--- src/rtl/buzzer_sound_pkg.sv ---
// Shared melody IDs, tone codes, melody length/loop tables and scheduler state encoding
// for the door-lock buzzer sound scheduler.
package buzzer_sound_pkg;

  typedef enum logic [2:0] {
    MEL_NONE = 3'd0,
    MEL_KEY  = 3'd1,
    MEL_OPEN = 3'd2,
    MEL_ERR  = 3'd3,
    MEL_LOCK = 3'd4,
    MEL_PIPO = 3'd5
  } melody_e;

  localparam logic [3:0] TONE_OFF   = 4'd0;
  localparam logic [3:0] TONE_C     = 4'd1;
  localparam logic [3:0] TONE_E     = 4'd2;
  localparam logic [3:0] TONE_FS    = 4'd3;
  localparam logic [3:0] TONE_G     = 4'd4;
  localparam logic [3:0] TONE_GS    = 4'd5;
  localparam logic [3:0] TONE_HI_AS = 4'd6;
  localparam logic [3:0] TONE_HI_B  = 4'd7;
  localparam logic [3:0] TONE_HI_C  = 4'd8;
  localparam logic [3:0] TONE_HI_E  = 4'd9;
  localparam logic [3:0] TONE_HI_G  = 4'd10;

  typedef enum logic [1:0] {
    ST_IDLE = 2'd0,
    ST_PLAY = 2'd1,
    ST_GAP  = 2'd2
  } state_e;

  function automatic logic [2:0] melLen(melody_e id);
    case (id)
      MEL_KEY:            return 3'd1;
      MEL_OPEN, MEL_ERR:  return 3'd3;
      MEL_LOCK, MEL_PIPO: return 3'd4;
      default:            return 3'd0;
    endcase
  endfunction

  function automatic logic melLoops(melody_e id);
    return (id == MEL_LOCK) || (id == MEL_PIPO);
  endfunction

endpackage

--- src/rtl/buzzer_melody_rom.sv ---
// Combinational melody table: (melody, note index) -> tone code, plus whether this is the
// melody's last note and whether the melody loops.
module buzzer_melody_rom
  import buzzer_sound_pkg::*;
(
  input  melody_e    melody_id_i,
  input  logic [1:0] note_idx_i,
  output logic [3:0] tone_code_o,
  output logic       last_note_o,
  output logic       loops_o
);

  always_comb begin
    tone_code_o = TONE_OFF;
    case (melody_id_i)
      MEL_KEY: begin
        if (note_idx_i == 2'd0) tone_code_o = TONE_C;
      end
      MEL_OPEN: begin
        case (note_idx_i)
          2'd0:    tone_code_o = TONE_E;
          2'd1:    tone_code_o = TONE_G;
          2'd2:    tone_code_o = TONE_HI_C;
          default: tone_code_o = TONE_OFF;
        endcase
      end
      MEL_ERR: begin
        case (note_idx_i)
          2'd0:    tone_code_o = TONE_HI_B;
          2'd1:    tone_code_o = TONE_HI_AS;
          2'd2:    tone_code_o = TONE_G;
          default: tone_code_o = TONE_OFF;
        endcase
      end
      MEL_LOCK: begin
        case (note_idx_i)
          2'd0:    tone_code_o = TONE_GS;
          2'd1:    tone_code_o = TONE_G;
          2'd2:    tone_code_o = TONE_FS;
          default: tone_code_o = TONE_G;
        endcase
      end
      MEL_PIPO: begin
        case (note_idx_i)
          2'd0, 2'd1: tone_code_o = TONE_HI_E;
          default:    tone_code_o = TONE_HI_G;
        endcase
      end
      default: tone_code_o = TONE_OFF;
    endcase
  end

  // MEL_NONE has length 0, so its "last index" becomes 7 and never matches.
  assign last_note_o = ({1'b0, note_idx_i} == (melLen(melody_id_i) - 3'd1));
  assign loops_o     = melLoops(melody_id_i);

endmodule

--- src/rtl/buzzer_sound_scheduler.sv ---
// Arbitrates door-lock sound requests onto one tone generator and steps each melody note by note.
// Define BUZZER_NOTE_GAP_EN to insert GAP_TICKS silent cycles between notes.
module buzzer_sound_scheduler
  import buzzer_sound_pkg::*;
#(
  parameter int unsigned NOTE_TICKS = 5_000_000,
  parameter int unsigned GAP_TICKS  = 500_000,
  parameter int unsigned CNT_W      = 32
) (
  input  logic       clk,
  input  logic       reset,
  input  logic       key_req,
  input  logic       open_req,
  input  logic       err_req,
  input  logic       lock_req,
  input  logic       pipo_req,
  output logic [3:0] tone_code,
  output logic       busy,
  output logic [2:0] active_id,
  output logic       done
);

  localparam logic [CNT_W-1:0] NOTE_LAST = CNT_W'(NOTE_TICKS - 1);
  localparam logic [CNT_W-1:0] GAP_LAST  = CNT_W'(GAP_TICKS - 1);

  state_e           state_q;
  melody_e          activeId_q;
  logic [1:0]       noteIdx_q;
  logic [CNT_W-1:0] cnt_q;
  logic [3:0]       tone_q;
  logic             busy_q;
  logic             done_q;

  logic keyPrev_q, openPrev_q, errPrev_q;
  logic keyPend_q, openPend_q, errPend_q;
  logic keyPend_d, openPend_d, errPend_d;

  logic       keyRise, openRise, errRise;
  logic       oneShotPend, activeLevel;
  logic       grant, preempt, levelDrop, cntDone;
  melody_e    grantId, loadId;
  logic [1:0] nextIdx, loadIdx;
  logic [3:0] curTone, loadTone;
  logic       curLast, curLoops, loadLast, loadLoops;
  logic       unusedRomBits;

  assign keyRise  = key_req & ~keyPrev_q;
  assign openRise = open_req & ~openPrev_q;
  assign errRise  = err_req & ~errPrev_q;

  // Latched one-shots outrank the live level requests; levels are never latched.
  always_comb begin
    grantId = MEL_NONE;
    if (errPend_q)       grantId = MEL_ERR;
    else if (openPend_q) grantId = MEL_OPEN;
    else if (keyPend_q)  grantId = MEL_KEY;
    else if (lock_req)   grantId = MEL_LOCK;
    else if (pipo_req)   grantId = MEL_PIPO;
  end

  assign oneShotPend = keyPend_q | openPend_q | errPend_q;
  assign activeLevel = (activeId_q == MEL_LOCK) ? lock_req : pipo_req;
  assign preempt     = (state_q != ST_IDLE) && curLoops && oneShotPend;
  assign levelDrop   = (state_q != ST_IDLE) && curLoops && !activeLevel;
  assign grant       = ((state_q == ST_IDLE) && (grantId != MEL_NONE)) || preempt;
  assign cntDone     = (cnt_q == ((state_q == ST_GAP) ? GAP_LAST : NOTE_LAST));
  assign nextIdx     = curLast ? 2'd0 : noteIdx_q + 2'd1;

  // Leaving GAP the index was already advanced, so the load ROM reads it as-is.
  assign loadId  = grant ? grantId : activeId_q;
  assign loadIdx = grant ? 2'd0 : ((state_q == ST_GAP) ? noteIdx_q : nextIdx);

  // A rise on the grant cycle survives the clear, so a melody requested while playing replays.
  assign keyPend_d  = (keyPend_q  & ~(grant && (grantId == MEL_KEY)))  | keyRise;
  assign openPend_d = (openPend_q & ~(grant && (grantId == MEL_OPEN))) | openRise;
  assign errPend_d  = (errPend_q  & ~(grant && (grantId == MEL_ERR)))  | errRise;

  buzzer_melody_rom uCurRom (
    .melody_id_i (activeId_q),
    .note_idx_i  (noteIdx_q),
    .tone_code_o (curTone),
    .last_note_o (curLast),
    .loops_o     (curLoops)
  );

  buzzer_melody_rom uLoadRom (
    .melody_id_i (loadId),
    .note_idx_i  (loadIdx),
    .tone_code_o (loadTone),
    .last_note_o (loadLast),
    .loops_o     (loadLoops)
  );

  assign unusedRomBits = ^{curTone, loadLast, loadLoops};

  always_ff @(posedge clk or negedge reset) begin
    if (!reset) begin
      keyPrev_q  <= 1'b0;
      openPrev_q <= 1'b0;
      errPrev_q  <= 1'b0;
      keyPend_q  <= 1'b0;
      openPend_q <= 1'b0;
      errPend_q  <= 1'b0;
    end else begin
      keyPrev_q  <= key_req;
      openPrev_q <= open_req;
      errPrev_q  <= err_req;
      keyPend_q  <= keyPend_d;
      openPend_q <= openPend_d;
      errPend_q  <= errPend_d;
    end
  end

  always_ff @(posedge clk or negedge reset) begin
    if (!reset) begin
      state_q    <= ST_IDLE;
      activeId_q <= MEL_NONE;
      noteIdx_q  <= 2'd0;
      cnt_q      <= '0;
      tone_q     <= TONE_OFF;
      busy_q     <= 1'b0;
      done_q     <= 1'b0;
    end else begin
      done_q <= 1'b0;
      case (state_q)
        ST_IDLE: begin
          tone_q <= TONE_OFF;
          if (grant) begin
            state_q    <= ST_PLAY;
            activeId_q <= grantId;
            noteIdx_q  <= 2'd0;
            cnt_q      <= '0;
            tone_q     <= loadTone;
            busy_q     <= 1'b1;
          end
        end
        default: begin
          if (preempt) begin
            state_q    <= ST_PLAY;
            activeId_q <= grantId;
            noteIdx_q  <= 2'd0;
            cnt_q      <= '0;
            tone_q     <= loadTone;
            busy_q     <= 1'b1;
          end else if (levelDrop) begin
            state_q    <= ST_IDLE;
            activeId_q <= MEL_NONE;
            noteIdx_q  <= 2'd0;
            cnt_q      <= '0;
            tone_q     <= TONE_OFF;
            busy_q     <= 1'b0;
          end else if (!cntDone) begin
            cnt_q <= cnt_q + CNT_W'(1);
          end else if (state_q == ST_GAP) begin
            state_q <= ST_PLAY;
            cnt_q   <= '0;
            tone_q  <= loadTone;
          end else if (curLast && !curLoops) begin
            state_q    <= ST_IDLE;
            activeId_q <= MEL_NONE;
            noteIdx_q  <= 2'd0;
            cnt_q      <= '0;
            tone_q     <= TONE_OFF;
            busy_q     <= 1'b0;
            done_q     <= 1'b1;
          end else begin
`ifdef BUZZER_NOTE_GAP_EN
            state_q <= ST_GAP;
            tone_q  <= TONE_OFF;
`else
            tone_q  <= loadTone;
`endif
            noteIdx_q <= nextIdx;
            cnt_q     <= '0;
          end
        end
      endcase
    end
  end

  assign tone_code = tone_q;
  assign busy      = busy_q;
  assign active_id = activeId_q;
  assign done      = done_q;

endmodule
--- config.mk ---
export PLATFORM = asap7
export DESIGN_NAME = buzzer_sound_scheduler
export DESIGN_NICKNAME = d
export VERILOG_FILES = /design/src/rtl/buzzer_sound_pkg.sv /design/src/rtl/buzzer_melody_rom.sv /design/src/rtl/buzzer_sound_scheduler.sv
export SDC_FILE = /design/constraint.sdc
export NUM_CORES = 1
export LEC_CHECK = 0
export ABC_AREA = 1
export BUFFER_PORTS_ARGS = -buffer_cell BUFx2_ASAP7_75t_R
export CAP_MARGIN = 20
export CELL_PAD_IN_SITES_DETAIL_PLACEMENT = 2
export CELL_PAD_IN_SITES_GLOBAL_PLACEMENT = 2
export CORE_MARGIN = 2
export CORE_UTILIZATION = 38
export CORNER = TC
export DETAILED_ROUTE_END_ITERATION = 12
export MAX_ROUTING_LAYER = M5
export PLACE_DENSITY_LB_ADDON = 0.1
export SYNTH_ARGS = -nofsm -noshare
export SYNTH_HDL_FRONTEND = slang
export SYNTH_HIERARCHICAL = 1
export SYNTH_MINIMUM_KEEP_SIZE = 0
export SYNTH_SLANG_ARGS = --single-unit
--- constraint.sdc ---
# times in ps, capacitances in fF
create_clock -name clk -period 420 [get_ports clk]
set_clock_uncertainty 15 [all_clocks]
set_input_delay 63 -clock clk [delete_from_list [all_inputs] [get_ports clk]]
set_output_delay 63 -clock clk [all_outputs]
set_load 1 [all_outputs]
==> results of run 1 <==
==> critical path, cell delays in order (launching register included) <==
cell and delay (ps):
DFFASRHQNx1 81, INVx3 23, INVx2 14, OAI21x1 12, XOR2x2 32, NOR2x1 15
INVx1 15, OA21x2 20, OA21x2 20, AND2x2 30, INVx4 14, NOR2x1 15
OR3x1 33, NAND3x1 16, NAND2x1 12, OAI21x1 14
==> power breakdown <==
group	internal [mW]	switching [mW]	total, mW
Combinational	0.0301	0.0341	0.0642
Sequential	0.104	0.00957	0.114
Clock	0.0255	0.0500	0.0755
==> cells in the final DEF, fill, tap and decap left out, types with 2 or more instances in the layout <==
master / instances
INVx1: 48
INVx3: 11
INVx4: 4
BUFx4: 5
NOR2x2: 2
OA21x2: 7
BUFx2: 21
NAND3x1: 15
NAND2x2: 4
AND3x1: 10
TIEHIx1: 49
OR3x1: 2
NAND2x1: 71
DFFASRHQNx1: 49
NOR3x1: 10
XOR2x2: 10
AOI22x1: 2
INVx2: 5
NOR2x1: 77
XNOR2x2: 5
BUFx3: 13
OAI22x1: 2
AND2x2: 18
AND4x1: 4
AOI21x1: 20
AO21x1: 8
OAI21x1: 27
AOI211x1: 2
==> routing by layer <==
metal / GRT usage (%) / part of all wire (%) / vias up
M1: - / - / 1434
M2: 12.69 / 42 / 2063
M3: 12.82 / 53 / 68
M4: 1.369 / 3.5 / 11
M5: 1.171 / 1.5 / 0
M6: - / 0 / 0
M7: - / 0 / -
==> worst max-delay path by stage <==
stage	from	endpoint	slack, ps	cells after the start
after floorplan	active_id[1]	cnt_q[16]	0.7	13
after CTS	active_id[2]	tone_code[2]	3	16
after detailed placement	active_id[2]	tone_code[2]	6	16
after global routing	errPend_q	tone_code[2]	5	12
final	active_id[2]	tone_code[2]	18	15
after global placement	active_id[2]	tone_code[2]	12	16
==> state kept, by name (all words and copies together) (netlist names) <==
name	flops
errPend_q	1
busy	1
cnt_q	32
noteIdx_q	2
openPend_q	1
keyPend_q	1
openPrev_q	1
errPrev_q	1
tone_code	4
done	1
keyPrev_q	1
active_id	3
==> cell type report <==
type	instances	area, sq um	area share [%]
multi-input cells	300	31.74	51.36
flip-flops and latches	49	18.57	30.05
inverters	66	3.397	5.497
repair buffers	34	2.668	4.317
well taps	86	2.508	4.058
tie cells	49	2.143	3.468
clock buffers	5	0.5103	0.8257
clock inverters	3	0.2624	0.4246
==> per-stage QoR <==
stage	utilization, %	cells	hold WS, ps
final	44.81	592	19.01
after global routing	44.81	592	14.92
after CTS	44.67	590	15.72
after detailed placement	43.79	576	45.99
after global placement	43.79	576	44.95
after floorplan	-	468	26.84
==> what timing repair did <==
action,4_1_cts,5_1_grt
setup endpoints to repair,0,1
gates resized for setup,0,1
setup buffers,0,2
hold endpoints to repair,3,0
hold buffers,6,0
==> flow_metrics.py, run 1 <==
metrics = {
    "run_status": {
        "status": "complete, no violations",
    },
    "route": {
        "drt-total-wl_um": 1156,
        "drc_errors": 0,
        "ant_nets": 0,
        "wl_m4_um": 41,
        "drt_iter0_drc": 59,
        "vias": 3576,
        "wl_per_cell_um": 1.953,
        "wl_m2_um": 482,
        "wl_m3_um": 614,
        "drtPass1Iterations": 3,
        "route.detailed.vias_per_inst": 6.041,
    },
    "global_routing": {
        "grt_pass1_vias": 3630,
        "grt_max_degree": 50,
        "gr-total-overflow": 0,
        "grt_first_pass_wirelength_um": 1863,
        "grt_usage_pct": 7.603,
    },
    "floorplan": {
        "initial_core_util_pct": 39.23,
        "ios": 16,
        "rows": 43,
        "chipWidth_um": 15.93,
        "core_area_sq_um": 137.9,
        "die_height_um": 15.93,
        "dieArea_sq_um": 253.8,
    },
    "layout": {
        "insertedDiodeCount": 0,
        "fin_area_sq_um": 61.80,
        "fill_cells": 948,
        "drive_above_1_share_pct": 21.34,
        "final_nets": 512,
        "syn2layout_area_growth_pct": 14.23,
    },
    "worst_hold_path": {
        "hold_path_startpoint": "err_req",
        "hold_end": "errPrev_q",
        "hp-class": "in2reg",
        "hold_path_depth": 3,
    },
    "timing": {
        "setup_viol": 0,
        "slew_viol_final": 0,
        "post-route-min-period_ps": 401.6,
        "slew_headroom_pct": 27.46,
        "period_share_pct": 95.62,
        "fmax_mhz": 2490,
        "rsz0062_at_grt": "false",
        "tightest_slew_ps": 232.1,
        "fin_ws_ps": 18.42,
        "hold_viol": 0,
        "finalSetupTns_ps": 0,
    },
    "placement": {
        "io_buffers": 15,
        "place.gp.congestion": 0.5839,
        "dp_hpwl_um": 929.5,
        "post_dp_cell_area_sq_um": 60.40,
        "dp_slack_ps": 5.682,
    },
    "cts": {
        "cts_htree_levels": 2,
        "cts_buffers": 5,
        "clk_latency_ps": 61,
        "tritoncts": "done",
        "cts_buffer_depth": 2,
        "cts_num_sinks": 49,
        "clkSlewWorstSetupHoldPaths_ps": 30,
        "root_buffer": "BUFx4",
    },
    "pwr": {
        "p_per_area_mw_per_mm2": 4103,
        "ir_worst_vdd_mv": 2.568,
        "total_power_mw": 0.2536,
        "power.leakage_nw": 47.79,
    },
    "critical_path": {
        "r2r-start": "active_id[2]",
        "endpoint_kind": "flop",
        "crit_type": "reg2reg",
        "crit_fanout": 5,
        "rrSetupSlack_ps": 18,
        "worstPathRequired_ps": 447,
        "arrival_ps": 429,
        "reg2reg_depth": 15,
        "reg2reg_to": "tone_code[2]",
        "cp-start-kind": "flop",
    },
    "yosys": {
        "netlist_instances": 420,
        "ys.warnings.count": 34,
        "syn_area_sq_um": 54.11,
        "avgSynthCellArea_sq_um": 0.1288,
    },
    "run": {
        "drv_cap": 0,
    },
}
No activity file was read; power rests on OpenSTA's default activity.
==> inputs of run 2 (changes only) <==
Settings changed: CORE_ASPECT_RATIO from default to 1.75.
==> flow_metrics.py, run 2 (synthesis results as in run 1) <==
metrics = {
    "run": {
        "drv_cap": 0,
    },
    "worst_hold_path": {
        "hold_path_depth": 2,
        "hold_path_startpoint": "key_req",
        "hold_end": "keyPrev_q",
        "hp-class": "in2reg",
    },
    "global_routing": {
        "gr-total-overflow": 0,
        "grt_usage_pct": 7.921,
        "grt_max_degree": 50,
        "grt_pass1_vias": 3725,
        "grt_first_pass_wirelength_um": 1949,
    },
    "layout": {
        "final_core_util_pct": 45.80,
        "largest-register": "cnt_q",
        "insertedDiodeCount": 0,
        "syn2layout_area_growth_pct": 16.79,
        "largest_reg_flops": 32,
        "fin_area_sq_um": 63.19,
        "layout_commonest_cell": "NOR2x1",
        "layout.cells.non_filler": 623,
        "final_cell_mix": "77 x NOR2x1, 71 x NAND2x1, 49 x INVx1, 49 x DFFASRHQNx1, 49 x TIEHIx1",
        "final_nets": 515,
        "drive_above_1_share_pct": 21.61,
    },
    "route": {
        "route.detailed.vias_per_inst": 5.740,
        "drt_iter0_drc": 57,
        "drtPass1Iterations": 3,
        "vias": 3576,
        "wl_per_cell_um": 2.019,
        "drc_errors": 0,
        "ant_nets": 0,
        "drt-total-wl_um": 1258,
    },
    "timing": {
        "post-route-min-period_ps": 404.0,
        "fmax_mhz": 2476,
        "fin_ws_ps": 16.05,
        "finalSetupTns_ps": 0,
        "tightest_slew_ps": 243.8,
        "slew_viol_final": 0,
        "slew_headroom_pct": 23.82,
        "hold_ws_ps": 4.782,
        "rsz0062_at_grt": "false",
        "period_share_pct": 96.18,
        "hold_viol": 0,
        "setup_viol": 0,
    },
    "cts": {
        "tritoncts": "done",
        "clk_latency_ps": 59,
        "cts_num_sinks": 49,
        "clkSlewWorstSetupHoldPaths_ps": 29,
        "cts_htree_levels": 2,
        "root_buffer": "BUFx4",
        "cts_buffers": 5,
        "ctsResizeCount": 0,
        "cts_buffer_depth": 2,
    },
    "floorplan": {
        "initial_core_util_pct": 39.22,
        "core_area_sq_um": 138.0,
        "dieArea_sq_um": 257.6,
        "die_height_um": 19.79,
        "chipWidth_um": 13.02,
        "rows": 57,
        "ios": 16,
    },
    "critical_path": {
        "r2r-start": "active_id[2]",
        "crit_fanout": 6,
        "rrSetupSlack_ps": 16,
        "worstPathRequired_ps": 445,
        "arrival_ps": 429,
        "endpoint_kind": "flop",
        "reg2reg_to": "tone_code[2]",
        "crit_type": "reg2reg",
        "cp-start-kind": "flop",
        "reg2reg_depth": 16,
    },
    "pwr": {
        "ir_worst_vdd_mv": 2.001,
        "power.leakage_nw": 49.08,
        "p_per_area_mw_per_mm2": 4285,
        "total_power_mw": 0.2708,
    },
    "run_status": {
        "status": "complete, no violations",
    },
    "placement": {
        "dp_hpwl_um": 1026,
        "place.gp.congestion": 0.5575,
        "io_buffers": 15,
        "dp.cells": 607,
        "dp_slack_ps": 1.873,
        "post_dp_cell_area_sq_um": 61.48,
    },
}
==> run 2: changes by cell type in the layout (fill, tap and decap cells not counted) <==
cell	delta
BUFx3	+5
BUFx2	-2
BUFx8	+2
INVx3	-2
BUFx10	+1
INVx1	+1
INVx2	-1
INVx6	-1
==> run 2: worst max-delay path by stage <==
stage | start | slack, ps | endpoint
after floorplan | active_id[1] | 0.7 | cnt_q[16]
after global placement | active_id[2] | 11 | tone_code[2]
after detailed placement | active_id[2] | 2 | tone_code[2]
after CTS | active_id[2] | 0.9 | tone_code[2]
after global routing | active_id[2] | 0.09 | tone_code[2]
final | active_id[2] | 16 | tone_code[2]
==> run 2: worst max-delay path, cell delays in order (launching register included) <==
cell	delay (ps)
DFFASRHQNx1	75
INVx3	22
INVx2	15
OAI21x1	17
NAND2x1	20
OAI21x1	15
NOR2x1	17
INVx1	15
OA21x2	20
OA21x2	20
AND2x2	30
INVx4	15
NOR2x1	14
OR3x1	32
NAND3x1	15
NAND2x1	12
OAI21x1	14
==> run 2: layout make-up <==
| type | instances | area, sq um |
|---|---|---|
| fill | 917 | 74.77 |
| multi-input combinational | 300 | 31.74 |
| sequential | 49 | 18.57 |
| inverter | 66 | 3.383 |
| tap | 114 | 3.324 |
| timing repair buffer | 37 | 2.960 |
| tie | 49 | 2.143 |
| clock buffer | 8 | 1.064 |
==> run 2: metal layers <==
metal | up-vias | wire [um] | track usage (%)
M1 | 1440 | - | -
M2 | 2063 | 404 | 10.10
M3 | 60 | 801 | 16.10
M4 | 13 | 27 | 0.9219
M5 | 0 | 24 | 1.449
M6 | 0 | 0 | -
M7 | - | 0 | -
==> run 2: report_power, final <==
part / total, mW / switching, mW / internal (mW)
logic: 0.0641 / 0.0341 / 0.0299
clock network: 0.0924 / 0.0449 / 0.0475
registers: 0.114 / 0.00988 / 0.104
==> run 2: timing repair <==
item                                    CTS  global route
hold buffers                              3             1
hold endpoints to repair                  3             1
setup buffers                             0             4
endpoints found under the setup margin    0             2
==> inputs of run 3 (changes only) <==
Clock period 420 ps to 330 ps, I/O delays scaled along.
==> flow_metrics.py, run 3 (synthesis results as in run 1) <==
metrics = {
    "run_status": {
        "status": "finished with violations",
        "violations": "setup timing",
    },
    "timing": {
        "finalSetupTns_ps": -805.1,
        "post-route-min-period_ps": 364.0,
        "fmax_mhz": 2747,
        "hold_viol": 0,
        "setup_viol": 35,
        "tightest_slew_ps": 247.5,
        "period_share_pct": 110.3,
        "rsz0062_at_grt": "true",
        "fin_ws_ps": -34.02,
        "slew_headroom_pct": 22.65,
        "slew_viol_final": 0,
    },
    "critical_path": {
        "cp-start-kind": "flop",
        "reg2reg_to": "tone_code[2]",
        "reg2reg_depth": 16,
        "crit_fanout": 4,
        "crit_type": "reg2reg",
        "rrSetupSlack_ps": -34,
        "worstPathRequired_ps": 356,
        "r2r-start": "active_id[1]",
        "arrival_ps": 390,
        "endpoint_kind": "flop",
    },
    "cts": {
        "tritoncts": "done",
        "cts_buffers": 5,
        "cts_num_sinks": 49,
        "cts_htree_levels": 2,
        "cts_buffer_depth": 2,
        "root_buffer": "BUFx4",
        "clk_latency_ps": 59,
        "clkSlewWorstSetupHoldPaths_ps": 29,
    },
    "pwr": {
        "total_power_mw": 0.3418,
        "p_per_area_mw_per_mm2": 4852,
        "power.leakage_nw": 65.44,
        "ir_worst_vdd_mv": 1.671,
    },
    "route": {
        "wl_per_cell_um": 2.023,
        "vias": 3883,
        "drc_errors": 0,
        "drtPass1Iterations": 3,
        "ant_nets": 0,
        "drt-total-wl_um": 1380,
        "route.detailed.vias_per_inst": 5.694,
        "drt_iter0_drc": 19,
    },
    "layout": {
        "syn2layout_area_growth_pct": 30.21,
        "largest_reg_flops": 32,
        "layout_commonest_cell": "NOR2x1",
        "insertedDiodeCount": 0,
        "layout.cells.non_filler": 682,
        "fin_area_sq_um": 70.45,
        "final_cell_mix": "71 x NOR2x1, 63 x NAND2x1, 62 x BUFx3",
        "largest-register": "cnt_q",
        "final_nets": 575,
        "final_core_util_pct": 51.07,
        "drive_above_1_share_pct": 32.57,
    },
    "worst_hold_path": {
        "hold_path_startpoint": "err_req",
        "hp-class": "in2reg",
        "hold_end": "errPrev_q",
        "hold_path_depth": 3,
    },
    "floorplan": {
        "core_area_sq_um": 138.0,
        "initial_core_util_pct": 39.22,
        "chipWidth_um": 13.02,
        "ios": 16,
        "die_height_um": 19.79,
        "dieArea_sq_um": 257.6,
        "rows": 57,
    },
    "global_routing": {
        "use_m3_pct": 17.58,
        "grt_usage_pct": 8.626,
        "busiest_layer": "M3",
        "grt_max_degree": 50,
        "grt_first_pass_wirelength_um": 2138,
        "grt_pass1_vias": 4073,
        "m2_usage_pct": 11.36,
        "grt_use_m4_pct": 0.8438,
        "gr-total-overflow": 0,
    },
    "placement": {
        "dp_hpwl_um": 1082,
        "post_dp_cell_area_sq_um": 66.16,
        "place.gp.congestion": 0.5461,
        "io_buffers": 15,
        "dp.cells": 655,
    },
    "run": {
        "drv_cap": 0,
    },
}
[run 3: layer usage]
layer / wire [um] / up-vias / part of all wire [%]
M7: 0 / - / 0
M6: 0 / 0 / 0
M5: 22 / 0 / 1.6
M4: 33 / 22 / 2.4
M3: 878 / 67 / 64
M2: 445 / 2235 / 32
M1: - / 1559 / -
[run 3: through the flow]
stage | setup slack, ps | hold WS [ps]
final | -34.02 | 7.436
after global routing | -47.58 | 5.070
after CTS | -37.51 | 6.977
after detailed placement | -42.54 | 41.88
after global placement | -30.15 | 41.31
after floorplan | -86.76 | 13.34
[run 3: power breakdown]
| group | total [mW] | internal [mW] | switching [mW] |
|---|---|---|---|
| registers | 0.145 | 0.133 | 0.0124 |
| logic | 0.0995 | 0.0505 | 0.0489 |
| clock network | 0.0970 | 0.0408 | 0.0562 |
| total | 0.342 | 0.224 | 0.118 |
[run 3: worst max-delay path, stage by stage, from the launching register on]
cell,delay (ps)
DFFASRHQNx1,70
INVx2,25
INVx4,12
BUFx3,19
AOI21x1,13
OAI21x1,12
NOR2x1,15
INVx1,13
OA21x2,19
OA21x2,20
AND2x4,21
INVx4,9
NOR2x2,9
OR3x1,31
NAND3x1,16
NAND2x1,12
OAI21x1,14
[run 3: cell type report]
class	count	area [sq um]
repair buffers	96	8.923
clock buffers	7	0.7582
tie cells	49	2.143
well taps	114	3.324
repair inverters	1	0.1166
flip-flops and latches	49	18.57
fillers	1004	67.51
inverters	66	3.528
multi-input cells	300	33.08
[run 3: repair_timing]
item                                   4_1_cts  5_1_grt
gates resized for setup                     27       15
setup endpoints to repair                   35       39
setup buffers                                9        4
cloned                                       1        1
endpoints found under the hold margin        6        0
hold buffers                                 6        0
pin swaps                                   16        8
[run 3: worst max path at each step]
stage,startpoint,cells past startpoint,slack [ps],to
after floorplan,active_id[1],13,-87,cnt_q[16]
final,active_id[1],16,-34,tone_code[2]
after global placement,active_id[2],15,-30,tone_code[2]
after global routing,active_id[1],14,-48,tone_code[2]
after CTS,active_id[2],16,-38,tone_code[2]
after detailed placement,active_id[2],16,-43,tone_code[2]
